The PDK used here is IHP SG13G2 with a modified .lib file: the timing, capacitance and power values were changed, while the .lef, .gds and wire RC files are unchanged. All results below are for the modified .lib, and differ from what the original PDK gives.

===== src/rtl/counter_pkg.sv =====
// Shared types and constants for the BCD timer: state encoding and decade-digit limits.
package counter_pkg;

    localparam int          BCD_W   = 4;
    localparam logic [3:0]  BCD_MAX = 4'd9;

    typedef enum logic [1:0] {
        IDLE  = 2'd0,
        RUN   = 2'd1,
        PAUSE = 2'd2,
        DONE  = 2'd3
    } timer_state_t;

    // Next value of one decade digit when it is told to advance.
    function automatic logic [BCD_W-1:0] bcd_next(input logic [BCD_W-1:0] q);
        return (q >= BCD_MAX) ? '0 : q + 1'b1;
    endfunction

endpackage


===== src/rtl/bcd_digit.sv =====
// One decade (0-9) counter digit with synchronous clear and increment enable.
// Latency: q updates one edge after inc/clr. Backpressure: none, inc is a strobe.
// Behaviour: clr wins over inc; at_max flags 9 so the parent can build the carry chain.
module bcd_digit
    import counter_pkg::*;
(
    input  logic             clk,
    input  logic             reset,
    input  logic             clr,
    input  logic             inc,
    output logic [BCD_W-1:0] q,
    output logic             at_max
);

    logic [BCD_W-1:0] q_q;
    logic [BCD_W-1:0] q_d;

    always_comb begin
        q_d = q_q;
        if (clr) begin
            q_d = '0;
        end else if (inc) begin
            q_d = bcd_next(q_q);
        end
    end

    always_ff @(posedge clk) begin
        if (reset) begin
            q_q <= '0;
        end else begin
            q_q <= q_d;
        end
    end

    assign q      = q_q;
    assign at_max = (q_q == BCD_MAX);

endmodule


===== src/rtl/bcd_timer_ctrl.sv =====
// Run/pause/stop controller over a chain of BCD digits with target match and wrap report.
// Latency: commands act at the next edge; done/wrap are registered one-cycle pulses.
// Backpressure: none; ticks arriving outside RUN (or on a match/stop cycle) are dropped.
module bcd_timer_ctrl
    import counter_pkg::*;
#(
    parameter int DIGITS = 4
) (
    input  logic                    clk,
    input  logic                    reset,
    input  logic                    tick,
    input  logic                    start,
    input  logic                    stop,
    input  logic                    clear,
    input  logic [BCD_W*DIGITS-1:0] target,
    output logic [BCD_W*DIGITS-1:0] count,
    output logic                    running,
    output logic                    done,
    output logic                    wrap,
    output logic [1:0]              state
);

    timer_state_t state_q, state_d;
    logic         done_q, done_d;
    logic         wrap_q, wrap_d;

    logic              inc_en;
    logic              digit_clr;
    logic              match;
    logic              all_max;
    logic [DIGITS-1:0] at_max;
    logic [DIGITS-1:0] carry;

    // Digit i advances only when every lower digit sits at 9.
    for (genvar i = 0; i < DIGITS; i++) begin : g_digit
        if (i == 0) begin : g_lsd
            assign carry[i] = inc_en;
        end else begin : g_upper
            assign carry[i] = carry[i-1] & at_max[i-1];
        end

        bcd_digit u_digit (
            .clk    (clk),
            .reset  (reset),
            .clr    (digit_clr),
            .inc    (carry[i]),
            .q      (count[BCD_W*i +: BCD_W]),
            .at_max (at_max[i])
        );
    end

    // Count digits never exceed 9, so a target with an illegal digit can never match.
    assign match   = (count == target);
    assign all_max = &at_max;

    always_comb begin
        state_d   = state_q;
        inc_en    = 1'b0;
        digit_clr = 1'b0;
        done_d    = 1'b0;
        wrap_d    = 1'b0;

        if (clear) begin
            state_d   = IDLE;
            digit_clr = 1'b1;
        end else begin
            unique case (state_q)
                IDLE: begin
                    if (!stop && start) state_d = RUN;
                end
                RUN: begin
                    if (stop) begin
                        state_d = PAUSE;
                    end else if (match) begin
                        state_d = DONE;
                        done_d  = 1'b1;
                    end else if (tick) begin
                        inc_en = 1'b1;
                        wrap_d = all_max;
                    end
                end
                PAUSE: begin
                    if (!stop && start) state_d = RUN;
                end
                DONE: begin
                    // Pause is meaningless once finished; start restarts from zero.
                    if (start) begin
                        state_d   = RUN;
                        digit_clr = 1'b1;
                    end
                end
                default: state_d = IDLE;
            endcase
        end
    end

    always_ff @(posedge clk) begin
        if (reset) begin
            state_q <= IDLE;
            done_q  <= 1'b0;
            wrap_q  <= 1'b0;
        end else begin
            state_q <= state_d;
            done_q  <= done_d;
            wrap_q  <= wrap_d;
        end
    end

    assign running = (state_q == RUN);
    assign done    = done_q;
    assign wrap    = wrap_q;
    assign state   = state_q;

endmodule


===== config.mk =====
export PLATFORM = ihp-sg13g2
export DESIGN_NAME = bcd_timer_ctrl
export DESIGN_NICKNAME = d
export VERILOG_FILES = /design/src/rtl/counter_pkg.sv /design/src/rtl/bcd_digit.sv /design/src/rtl/bcd_timer_ctrl.sv
export SDC_FILE = /design/constraint.sdc
export NUM_CORES = 1
export LEC_CHECK = 0
export CORE_MARGIN = 22
export CORE_UTILIZATION = 35
export DETAILED_ROUTE_END_ITERATION = 12
export DONT_BUFFER_PORTS = 1
export GPL_TIMING_DRIVEN = 0
export LIB_FILES = /design/modified/sg13g2_stdcell_typ_1p20V_25C.lib
export PLACE_DENSITY = 0.47
export SLEW_MARGIN = 20
export SYNTH_ARGS = -nofsm -noshare
export SYNTH_HDL_FRONTEND = slang
export SYNTH_SLANG_ARGS = --single-unit

===== constraint.sdc =====
create_clock -name clk -period 2.7 [get_ports clk]
set_input_delay 0.27 -clock clk [delete_from_list [all_inputs] [get_ports clk]]
set_output_delay 0.27 -clock clk [all_outputs]
set_load 0.02 [all_outputs]

===== ihp-sg13g2_excerpts/config.mk =====
# Excerpt of ihp-sg13g2/config.mk
# A value set with ?= is a default, which the design's own settings replace.
export DONT_USE_CELLS += \
sg13g2_lgcp_1 \
sg13g2_sighold \
sg13g2_slgcp_1 \
sg13g2_dfrbp_2
export CORE_MARGIN ?= 17.5
export PLACE_DENSITY ?= 0.65
export MIN_ROUTING_LAYER    ?= Metal2
export MAX_ROUTING_LAYER    ?= Metal5

===== ihp-sg13g2_excerpts/tech.lef =====
# Excerpt of ihp-sg13g2/lef/sg13g2_tech.lef
LAYER Metal2
  TYPE ROUTING ;
  DIRECTION VERTICAL ;
  PITCH 0.48 ;
  WIDTH 0.20 ;
END Metal2
LAYER Metal3
  TYPE ROUTING ;
  DIRECTION HORIZONTAL ;
  PITCH 0.42 ;
  WIDTH 0.20 ;
END Metal3
LAYER Metal4
  TYPE ROUTING ;
  DIRECTION VERTICAL ;
  PITCH 0.48 ;
  WIDTH 0.20 ;
END Metal4
LAYER Metal5
  TYPE ROUTING ;
  DIRECTION HORIZONTAL ;
  PITCH 0.42 ;
  WIDTH 0.20 ;
END Metal5
# Excerpt of ihp-sg13g2/lef/sg13g2_stdcell.lef
SITE CoreSite
  CLASS CORE ;
  SIZE 0.48 BY 3.78 ;
END CoreSite

===== ihp-sg13g2_excerpts/setRC.tcl =====
# Excerpt of ihp-sg13g2/setRC.tcl
# kohm/um and pF/um, for estimates until the routed wires are extracted.
set_layer_rc -layer Metal2 -resistance 2.53519E-03 -capacitance 1.69121E-04
set_layer_rc -layer Metal3 -resistance 1.54329E-03 -capacitance 1.82832E-04
set_layer_rc -layer Metal4 -resistance 6.31424E-04 -capacitance 1.66454E-04
set_layer_rc -layer Metal5 -resistance 6.84051E-04 -capacitance 8.57431E-05
set_wire_rc -signal -resistance 2.07259E-03 -capacitance 1.73072E-04
set_wire_rc -clock -resistance 2.48603E-03 -capacitance 1.44812E-04

===== ihp-sg13g2_excerpts/modified/cells.lib =====
/* modified .lib (not the original values) */
/* An excerpt, not the whole library; the values are the modified ones that the flow read. Cells:
   for some kinds of gate, the type with the most total area after synthesis. It also covers part of
   the worst setup path after synthesis. Delay tables are given for some arcs of that path, cut to
   the rows and columns near its slews and loads. The other tables are samples, cut to their first
   index points. Other cells, attributes and tables are omitted. */
/* /design/modified/sg13g2_stdcell_typ_1p20V_25C.lib (modified) */
library (sg13g2_stdcell_typ_1p20V_25C) {
  delay_model : table_lookup;
  capacitive_load_unit (1,pf);
  leakage_power_unit : "1pW";
  time_unit : "1ns";
  voltage_unit : "1V";
  nom_voltage : 1.2;
  power_lut_template (POWER_7x7ds1) {
    variable_1 : input_transition_time;
    variable_2 : total_output_net_capacitance;
  }
  lu_table_template (TIMING_DELAY_7x7ds1) {
    variable_1 : input_net_transition;
    variable_2 : total_output_net_capacitance;
  }
  power_lut_template (passive_POWER_7x1ds1) {
    variable_1 : input_transition_time;
  }
  cell (sg13g2_a21oi_1) {
    area : 9.072;
    cell_leakage_power : 123.635;
    pin (Y) {
      direction : "output";
      function : "!((A1*A2)+B1)";
      timing () {
        related_pin : "A2";
        timing_sense : negative_unate;
        timing_type : combinational;
        cell_rise (TIMING_DELAY_7x7ds1) {
          index_1 ("0.0186, 0.0966");
          index_2 ("0.001, 0.0234");
          values ( \
            "0.103847, 0.352392", \
            "0.157105, 0.415114" \
          );
        }
      }
      internal_power () {
        related_pin : "B1";
        rise_power (POWER_7x7ds1) {
          index_1 ("0.0186, 0.0966, 0.174");
          index_2 ("0.001, 0.0234, 0.039");
          values ( \
            "0.00227092, 0.00272402, 0.00268222", \
            "0.00221073, 0.00247201, 0.00252065", \
            "0.00236667, 0.00239449, 0.00245475" \
          );
        }
      }
    }
    pin (A1) {
      direction : "input";
      capacitance : 0.00232072;
    }
    pin (A2) {
      direction : "input";
      capacitance : 0.00234811;
    }
    pin (B1) {
      direction : "input";
      capacitance : 0.00221628;
    }
  }
  cell (sg13g2_and4_1) {
    area : 14.5152;
    cell_leakage_power : 182.291;
    pin (X) {
      direction : "output";
      function : "(A*B*C*D)";
      timing () {
        related_pin : "B";
        timing_sense : positive_unate;
        timing_type : combinational;
        cell_rise (TIMING_DELAY_7x7ds1) {
          index_1 ("0.0186, 0.0966");
          index_2 ("0.001, 0.0234");
          values ( \
            "0.230925, 0.381543", \
            "0.284253, 0.435386" \
          );
        }
      }
    }
    pin (A) {
      direction : "input";
      capacitance : 0.00218019;
    }
    pin (B) {
      direction : "input";
      capacitance : 0.00229613;
    }
    pin (C) {
      direction : "input";
      capacitance : 0.00229189;
    }
    pin (D) {
      direction : "input";
      capacitance : 0.00229922;
    }
  }
  cell (sg13g2_buf_1) {
    area : 7.2576;
    cell_leakage_power : 215.118;
    pin (X) {
      direction : "output";
      function : "A";
      timing () {
        related_pin : "A";
        timing_sense : positive_unate;
        timing_type : combinational;
        cell_rise (TIMING_DELAY_7x7ds1) {
          index_1 ("0.0186, 0.0966");
          index_2 ("0.001, 0.0234");
          values ( \
            "0.0492039, 0.114162", \
            "0.0821446, 0.147736" \
          );
        }
      }
    }
    pin (A) {
      direction : "input";
      capacitance : 0.00205968;
    }
  }
  cell (sg13g2_dfrbpq_1) {
    area : 48.9888;
    cell_leakage_power : 678.986;
    pin (Q) {
      direction : "output";
      function : "IQ";
      timing () {
        related_pin : "CLK";
        timing_sense : non_unate;
        timing_type : rising_edge;
        cell_rise (TIMING_DELAY_7x7ds1) {
          index_1 ("0.0186, 0.0966, 0.174");
          index_2 ("0.0234, 0.039, 0.0648");
          values ( \
            "0.363352, 0.43439, 0.552257", \
            "0.425911, 0.49714, 0.614419", \
            "0.46781, 0.53902, 0.656282" \
          );
        }
      }
    }
    pin (CLK) {
      direction : "input";
      capacitance : 0.00227114;
      internal_power () {
        rise_power (passive_POWER_7x1ds1) {
          index_1 ("0.0186, 0.0966, 0.174");
          values ( \
            "0.00927931, 0.00895482, 0.008977" \
          );
        }
      }
    }
    pin (D) {
      direction : "input";
      capacitance : 0.00116409;
    }
    pin (RESET_B) {
      direction : "input";
      capacitance : 0.00417106;
    }
    ff (IQ,IQN) {
      clear : "RESET_B'";
      clocked_on : "CLK";
      next_state : "D";
    }
  }
  cell (sg13g2_inv_1) {
    area : 5.4432;
    cell_leakage_power : 91.3546;
    pin (Y) {
      direction : "output";
      function : "!(A)";
      timing () {
        related_pin : "A";
        timing_sense : negative_unate;
        timing_type : combinational;
        cell_rise (TIMING_DELAY_7x7ds1) {
          index_1 ("0.0186, 0.0966, 0.174");
          index_2 ("0.001, 0.0234, 0.039");
          values ( \
            "0.0392786, 0.162153, 0.244742", \
            "0.0760818, 0.243294, 0.329173", \
            "0.0944673, 0.307567, 0.403463" \
          );
        }
      }
    }
    pin (A) {
      direction : "input";
      capacitance : 0.0029248;
    }
  }
  cell (sg13g2_mux2_1) {
    area : 18.144;
    cell_leakage_power : 261.119;
    pin (X) {
      direction : "output";
      function : "(!S*A0)+(S*A1)";
      timing () {
        related_pin : "A0";
        timing_sense : positive_unate;
        timing_type : combinational;
        cell_rise (TIMING_DELAY_7x7ds1) {
          index_1 ("0.0186, 0.0966, 0.174");
          index_2 ("0.001, 0.0234");
          values ( \
            "0.0902045, 0.170837", \
            "0.130753, 0.211765", \
            "0.158346, 0.240378" \
          );
        }
      }
    }
    pin (A0) {
      direction : "input";
      capacitance : 0.00214102;
    }
    pin (A1) {
      direction : "input";
      capacitance : 0.00222115;
    }
    pin (S) {
      direction : "input";
      capacitance : 0.00388874;
    }
  }
  cell (sg13g2_nand3_1) {
    area : 9.072;
    cell_leakage_power : 151.702;
    pin (Y) {
      direction : "output";
      function : "!(A*B*C)";
      timing () {
        related_pin : "B";
        timing_sense : negative_unate;
        timing_type : combinational;
        cell_fall (TIMING_DELAY_7x7ds1) {
          index_1 ("0.0186, 0.0966, 0.174");
          index_2 ("0.001, 0.0234, 0.039");
          values ( \
            "0.100232, 0.354649, 0.529491", \
            "0.149086, 0.419362, 0.595086", \
            "0.181301, 0.478669, 0.65746" \
          );
        }
      }
    }
    pin (A) {
      direction : "input";
      capacitance : 0.00224622;
    }
    pin (B) {
      direction : "input";
      capacitance : 0.0023474;
    }
    pin (C) {
      direction : "input";
      capacitance : 0.00232375;
    }
  }
  cell (sg13g2_nor4_1) {
    area : 10.8864;
    cell_leakage_power : 142.659;
    pin (Y) {
      direction : "output";
      function : "!(A+B+C+D)";
      timing () {
        related_pin : "A";
        timing_sense : negative_unate;
        timing_type : combinational;
        cell_rise (TIMING_DELAY_7x7ds1) {
          index_1 ("0.0186, 0.0966");
          index_2 ("0.001, 0.0234, 0.039");
          values ( \
            "0.134409, 0.443818, 0.656525", \
            "0.163747, 0.474061, 0.687306" \
          );
        }
      }
    }
    pin (A) {
      direction : "input";
      capacitance : 0.00218033;
    }
    pin (B) {
      direction : "input";
      capacitance : 0.00219219;
    }
    pin (C) {
      direction : "input";
      capacitance : 0.0021698;
    }
    pin (D) {
      direction : "input";
      capacitance : 0.00206779;
    }
  }
  cell (sg13g2_o21ai_1) {
    area : 9.072;
    cell_leakage_power : 244.415;
    pin (Y) {
      direction : "output";
      function : "!((A1+A2)*B1)";
      timing () {
        related_pin : "A1";
        timing_sense : negative_unate;
        timing_type : combinational;
        cell_rise (TIMING_DELAY_7x7ds1) {
          index_1 ("0.0186, 0.0966, 0.174");
          index_2 ("0.001, 0.0234");
          values ( \
            "0.103604, 0.346622", \
            "0.14779, 0.39685", \
            "0.17652, 0.439836" \
          );
        }
      }
    }
    pin (A1) {
      direction : "input";
      capacitance : 0.00289953;
    }
    pin (A2) {
      direction : "input";
      capacitance : 0.00287292;
    }
    pin (B1) {
      direction : "input";
      capacitance : 0.00276028;
    }
  }
  cell (sg13g2_or2_1) {
    area : 9.072;
    cell_leakage_power : 213.705;
    pin (X) {
      direction : "output";
      function : "(A+B)";
    }
    pin (A) {
      direction : "input";
      capacitance : 0.00251812;
    }
    pin (B) {
      direction : "input";
      capacitance : 0.00234306;
    }
  }
  cell (sg13g2_or4_1) {
    area : 14.5152;
    pin (X) {
      direction : "output";
      function : "(A+B+C+D)";
      timing () {
        related_pin : "B";
        timing_sense : positive_unate;
        timing_type : combinational;
        cell_fall (TIMING_DELAY_7x7ds1) {
          index_1 ("0.0966, 0.174, 0.3294");
          index_2 ("0.001, 0.0234, 0.039");
          values ( \
            "0.340876, 0.483703, 0.551629", \
            "0.373357, 0.517185, 0.585496", \
            "0.423755, 0.572412, 0.641786" \
          );
        }
      }
    }
    pin (A) {
      direction : "input";
      capacitance : 0.00263961;
    }
    pin (B) {
      direction : "input";
      capacitance : 0.00254709;
    }
    pin (C) {
      direction : "input";
      capacitance : 0.00251368;
    }
    pin (D) {
      direction : "input";
      capacitance : 0.00242994;
    }
  }
  cell (sg13g2_tiehi) {
    area : 7.2576;
    cell_leakage_power : 61.5501;
    pin (L_HI) {
      direction : "output";
      function : "1";
    }
  }
  cell (sg13g2_xor2_1) {
    area : 14.5152;
    cell_leakage_power : 214.388;
    pin (X) {
      direction : "output";
      function : "(A^B)";
      timing () {
        related_pin : "A";
        timing_sense : non_unate;
        timing_type : combinational;
        cell_rise (TIMING_DELAY_7x7ds1) {
          index_1 ("0.0186, 0.0966, 0.174");
          index_2 ("0.001, 0.0234, 0.039");
          values ( \
            "0.100422, 0.326041, 0.480566", \
            "0.149351, 0.382642, 0.53767", \
            "0.179293, 0.430287, 0.586614" \
          );
        }
      }
      internal_power () {
        related_pin : "B";
        rise_power (POWER_7x7ds1) {
          index_1 ("0.0186, 0.0966");
          index_2 ("0.001, 0.0234, 0.039");
          values ( \
            "0.00556616, 0.00523819, 0.00506863", \
            "0.0050203, 0.00497681, 0.00486726" \
          );
        }
      }
    }
    pin (A) {
      direction : "input";
      capacitance : 0.00402169;
    }
    pin (B) {
      direction : "input";
      capacitance : 0.00359493;
    }
  }
}

Results with the modified .lib:
# Word level (Yosys, flattened, before mapping)
# Index checks and enable logic that the tools add are counted.
# word_totals
register_bits	20
latch_bits	0
ram_bits	0
rom_bits	0
elab_cells	59
n_memories	0
# op_classes
addsub	4
multipliers	0
div	0
magnitude_cmp	4
eq_ne	11
shift	0
muxes	18
bitwise	5
reduce_logical	10
# op_table
cell	n
$add 4x1->4 const B	4
$eq 16x16->1	1
$eq 4x4->1 const B	4
$ge 4x4->1 const B	4
$mux 4	4
$mux 1	9
$mux 2	4
$pmux 2 s3	1
$reduce_or 2->1	3
$reduce_or 6->1	1
$eq 2x2->1 const B	2
$reduce_and 4->1	1
$reduce_or 4->1	1
$and 1x1->1	3
$ne 3x2->1 const B	1
$reduce_and 3->1	1
$eq 2x1->1 const B	1
$logic_not 2->1	1
$ne 2x1->1 const B	1
$ne 2x2->1 const B	1
$not 1->1	2
$logic_and 1x1->1	1
$logic_not 1->1	1

# Depth between registers and ports, before layout
# logic_depth
word_depth	8
ltp_mapped	7

# Cells and area by module
# A second synthesis with hierarchy kept.
# unflattened
cells_unflattened	161
hier_area_um2	2480.1
# by_module_without_submodules
mod	n_inst	cells_each	area_each_um2	seq_area_each_um2
bcd_digit	4	27	426.3	196.0
bcd_timer_ctrl	1	53	774.7	196.0

# Worst setup path after synthesis
# No wires, ideal clock.
# synth_path
kind	register to register
startpoint	register g_digit[0].u_digit.q_q[3]
endpoint	register g_digit[3].u_digit.q_q[3]
t_arrival_ns	1.922
required_time_ns	2.473
setup_slack_ns	0.551
stages_incl_launch_ff	7
path_cell_list	dfrbpq_1 -> and2_1 -> and4_1 -> buf_1 -> nand3_1 -> or4_1 -> a21oi_1
# synth_between
elab_chain_cells	8
elab_cells_between_ends	9
classes_between	eq/ne (2); mux (4); bitwise (3)
# synth_lines
item	line_no	rtl
start, declared	bcd_digit.sv:15	logic [BCD_W-1:0] q_q;
start signal, assigned	bcd_digit.sv:31	q_q <= q_d;
$eq 16x16->1	bcd_timer_ctrl.sv:53	assign match = (count == target);
$mux 1	bcd_timer_ctrl.sv:74	end else if (match) begin
$mux 1	bcd_timer_ctrl.sv:72	if (stop) begin
$mux 1	bcd_timer_ctrl.sv:67	unique case (state_q)
$mux 1	bcd_timer_ctrl.sv:63	if (clear) begin
$and 1x1->1 * (3 in series)	bcd_timer_ctrl.sv:39	assign carry[i] = carry[i-1] & at_max[i-1];
end signal, assigned	bcd_digit.sv:31	
end, declared	bcd_digit.sv:15	
# Mark *: on every way between the ends. The rest lies on a longest branch, timed or not.
# A chain may end at the register's enable or synchronous reset.

# Worst setup path in the final report
# layout_path
startpoint	register g_digit[3].u_digit.q_q[3]
endpoint	register state_q[1] (netlist: state[1])
# layout_between
elab_chain_cells	3
# layout_lines
item	line_no	rtl
$eq 16x16->1	bcd_timer_ctrl.sv:53	
$ne 3x2->1 (no line)	n/a	
$reduce_and 3->1 (no line)	n/a	
end signal, assigned	bcd_timer_ctrl.sv:103	state_q <= state_d;
end, declared	bcd_timer_ctrl.sv:23	timer_state_t state_q, state_d;
# No other way between the ends.

# Cells and area after synthesis, for the excerpt's cell types
# synth_cell_usage
cell	n	area_um2
dfrbpq_1	20	979.8
xor2_1	16	232.2
a21oi_1	18	163.3
o21ai_1	16	145.2
nand3_1	14	127.0
nor4_1	6	65.3
and4_1	4	58.1
buf_1	8	58.1
inv_1	10	54.4
or2_1	6	54.4
or4_1	2	29.0
mux2_1	1	18.1
tiehi	1	7.3
types not in the excerpt (13)	53	524.3
total	175	2516.5

# Worst setup path after synthesis, arc by arc
# No wires, ideal clock.
# synth_launch
kind	register to register
launch_clock_arrival_ns	0.0000
# synth_path_arcs
cell	pins	edges	input_transition_ns	fanout	load_cap_pF	cell_delay_ns	t_out_ns
dfrbpq_1	CLK->Q	rise->rise	0.0000	9	0.0418	0.4325	0.4325
and2_1	B->X	rise->rise	0.2903	2	0.0047	0.2854	0.7178
and4_1	B->X	rise->rise	0.0767	1	0.0021	0.2780	0.9958
buf_1	A->X	rise->rise	0.0655	8	0.0194	0.1226	1.1184
nand3_1	B->Y	rise->fall	0.0873	4	0.0099	0.2497	1.3681
or4_1	B->X	fall->fall	0.2720	1	0.0023	0.4137	1.7818
a21oi_1	A2->Y	fall->rise	0.0698	1	0.0012	0.1406	1.9224
# synth_capture
t_arrival_ns	1.9224
required_time_ns	2.4733
setup_slack_ns	0.5509

Results with the modified .lib:
==> results.cfg <==
[run_status]
status = finished clean

[cts]
post_cts_resized = 0
ctsHoldBuffers = 0
cts_root_buffer = buf_4
clock_latency_ns = 0.18
clock_sink_count = 20
cts_buffers = 5
clockBufferDepth = 2
cts_setup_buffers = 0
cts_tree = done
path_clk_slew_ns = 0.04
h-tree-depth = 2

[floorplan]
initial_core_util = 0.3582
io_pins = 43
die-height_um = 128.8
num_rows = 22
die_area_mm2 = 0.01659
core_area_mm2 = 0.007025
die_w_um = 128.8
nWellTaps = 0

[timing]
relSlewSlack = 0.8509
tightest_slew_ns = 0.3739
finalCriticalPeriod_ns = 2.424
fin_tns_setup_ns = 0
final_max_slew_viol_count = 0
fin_crit_sh = 0.8977
fmax_mhz = 412.6
rsz0062_at_grt = no
drv_fanout = 0
setup_violations = 0
finalHoldViolations = 0
clock_skew_ns = 0.003222

[detailed_routing]
drtIter0Drc = 64
vias_per_cell = 6.374
ant_nets = 0
dr.pass1.iters = 4
drc_errors = 0
vias = 1313
finalWirelength_um = 6071
wl_metal4_um = 66
wl_metal2_um = 3232
wl_per_cell_um = 29.47
wl_metal3_um = 2772

[global_route]
grt_pass1_vias = 1327
grt_antenna_before_repair = 0
grt-ovfl-total = 0
grt_pass1_wl_um = 9237
grt_start_max_net_pins = 10
grt.total_usage = 0.05256

[synth]
synth-seq-area-share = 0.3893
synth_mux_area_frac = 0.007210
netlist_instances = 175
synth-compound-area-share = 0.1478
synth_seq_cells = 20
yosys_warnings = 1
synth_xor_xnor_area_share = 0.09229
netlist_area_mm2 = 0.002517
synth-simple-area-share = 0.3158
avgSynthCellArea_um2 = 14.38
ys_types = 26
synth_comb_area_leader = simple AND/OR/NAND/NOR gates

[worst_hold_path]
hp-start = stop
worst_hold_path_type = primary input to register

[setup_path]
regToRegSetupSlack_ns = 0.28
crit_required_ns = 2.65
critical_path.startpoint = g_digit[3].u_digit.q[3]
cp.arrival_ns = 2.37
worstPathMaxFanout = 8
path_buf_inv = 4
path_common_cell = buf_1
path_class = register to register
worst_setup_path_start_kind = register
r2r-start = g_digit[3].u_digit.q[3]
max_stage_delay_ns = 0.39
path_delay_family = simple AND/OR/NAND/NOR gates
endpoint_kind = register
slowest_stage = and4_1
crit_chain = buf_1, xor2_1, nor4_1, and4_1, buf_1, buf_1, buf_1, o21ai_1, a21oi_1

[place]
port_buffers = 0
postPlaceCellArea_mm2 = 0.002705
place_congestion = 0.5026
hpwlAfterDp_um = 4842

[run]
maxCapViolCount = 0

[pwr]
powerDensity_mw_per_mm2 = 174.3
power.leakage_uw = 0.2923
irDropWorstVdd_mv = 1.047

[cells_and_area]
n_antenna_cell = 0
finalNetCount = 230
area_growth_syn_to_layout_pct = 11.25
drive_above_1_share = 0.09223
stdcell_area_mm2 = 0.002800
==> worst paths after layout <==
check             depth (start not counted)  endpoint
setup / recovery                          9  state[1]
hold / removal                            1      done
setup reg to reg                          9  state[1]
hold reg to reg                           2      wrap
==> synth_stat cells (all sizes together) <==
cell type	instances	area, um^2
dfrbpq	20	979.8
a21oi	18	163.3
o21ai	16	145.2
xor2	16	232.2
nand3	14	127.0
inv	10	54.43
nand4	9	97.98
buf	8	58.06
nand2	8	58.06
nor4	8	108.9
nor2	7	50.80
nor3	7	63.50
and2	6	54.43
nand2b	6	54.43
or2	6	54.43
and4	4	58.06
a21o	3	38.10
or4	2	29.03
a221oi	1	14.52
a22oi	1	10.85
and3	1	12.70
mux2	1	18.14
nand3b	1	12.70
or3	1	12.70
tiehi	1	7.258
==> kinds of logic after synthesis <==
group,Yosys count
buffers and inverters,18
other,1
AND/OR/NAND/NOR,80
multiplexers,1
flip-flops,20
XOR/XNOR,16
AO/OA/AOI/OAI,39
==> report_power, final <==
| group | internal, uW | total (uW) | switching, uW |
|---|---|---|---|
| clock network | 73.4 | 135 | 61.1 |
| logic | 5.05 | 15.1 | 10.0 |
| registers | 337 | 338 | 0.805 |
| total | 416 | 488 | 71.9 |
==> flip-flops by register name, summed over array words and instances, names as in the netlist <==
name and count:
done 1, state 2, g_digit.u_digit.q 16, wrap 1
==> routing by layer <==
layer,up-vias,share of wire,track usage
Metal1,690,-,-
Metal2,602,0.53,0.1323
Metal3,21,0.46,0.08396
Metal4,0,0.011,0
Metal5,-,0,0
==> worst reg2reg max path: stages, from the launching register on <==
cell and delay [ns]:
dfrbpq_2 0.36, buf_1 0.16, xor2_1 0.21, nor4_1 0.26, and4_1 0.39, buf_1 0.16
buf_1 0.12, buf_1 0.19, o21ai_1 0.15, a21oi_1 0.19
==> cell type report <==
type | instances | area, um^2
Clock buffer | 5 | 72.58
Timing Repair Buffer | 7 | 50.80
Multi-Input combinational cell | 136 | 1417
Fill cell | 484 | 4226
Inverter | 10 | 54.43
Sequential cell | 20 | 1002
Tie cell | 20 | 145.2
Buffer | 8 | 58.06
==> cell usage in the layout (no fill, tap or decap), types with 2 or more instances in the layout <==
| master | count |
|---|---|
| xor2_1 | 16 |
| inv_1 | 10 |
| nand3_1 | 14 |
| nor2_1 | 7 |
| nand2_1 | 8 |
| o21ai_1 | 16 |
| buf_4 | 5 |
| or2_1 | 6 |
| tiehi | 20 |
| nor4_2 | 2 |
| buf_1 | 15 |
| and4_1 | 4 |
| nor3_1 | 7 |
| nor4_1 | 6 |
| nand4_1 | 9 |
| a21oi_1 | 18 |
| a21o_1 | 3 |
| and2_1 | 6 |
| or4_1 | 2 |
| dfrbpq_2 | 12 |
| nand2b_1 | 6 |
| dfrbpq_1 | 8 |
==> through the flow <==
stage                     hold WS, ns  setup slack [ns]  utilization  power, uW  std cells
after global placement         0.3684            0.1399       0.3778      355.6        194
after detailed placement       0.3649           0.06697       0.3851      356.2        201
after CTS                      0.1635           0.04654       0.3954      493.8        206
after floorplan                0.3594            0.5509            -      352.0        194
final                          0.1730            0.2761       0.3985      488.0        206
after global routing           0.1657           0.03700       0.3985      508.0        206
No activity file was read; power rests on OpenSTA's default activity.
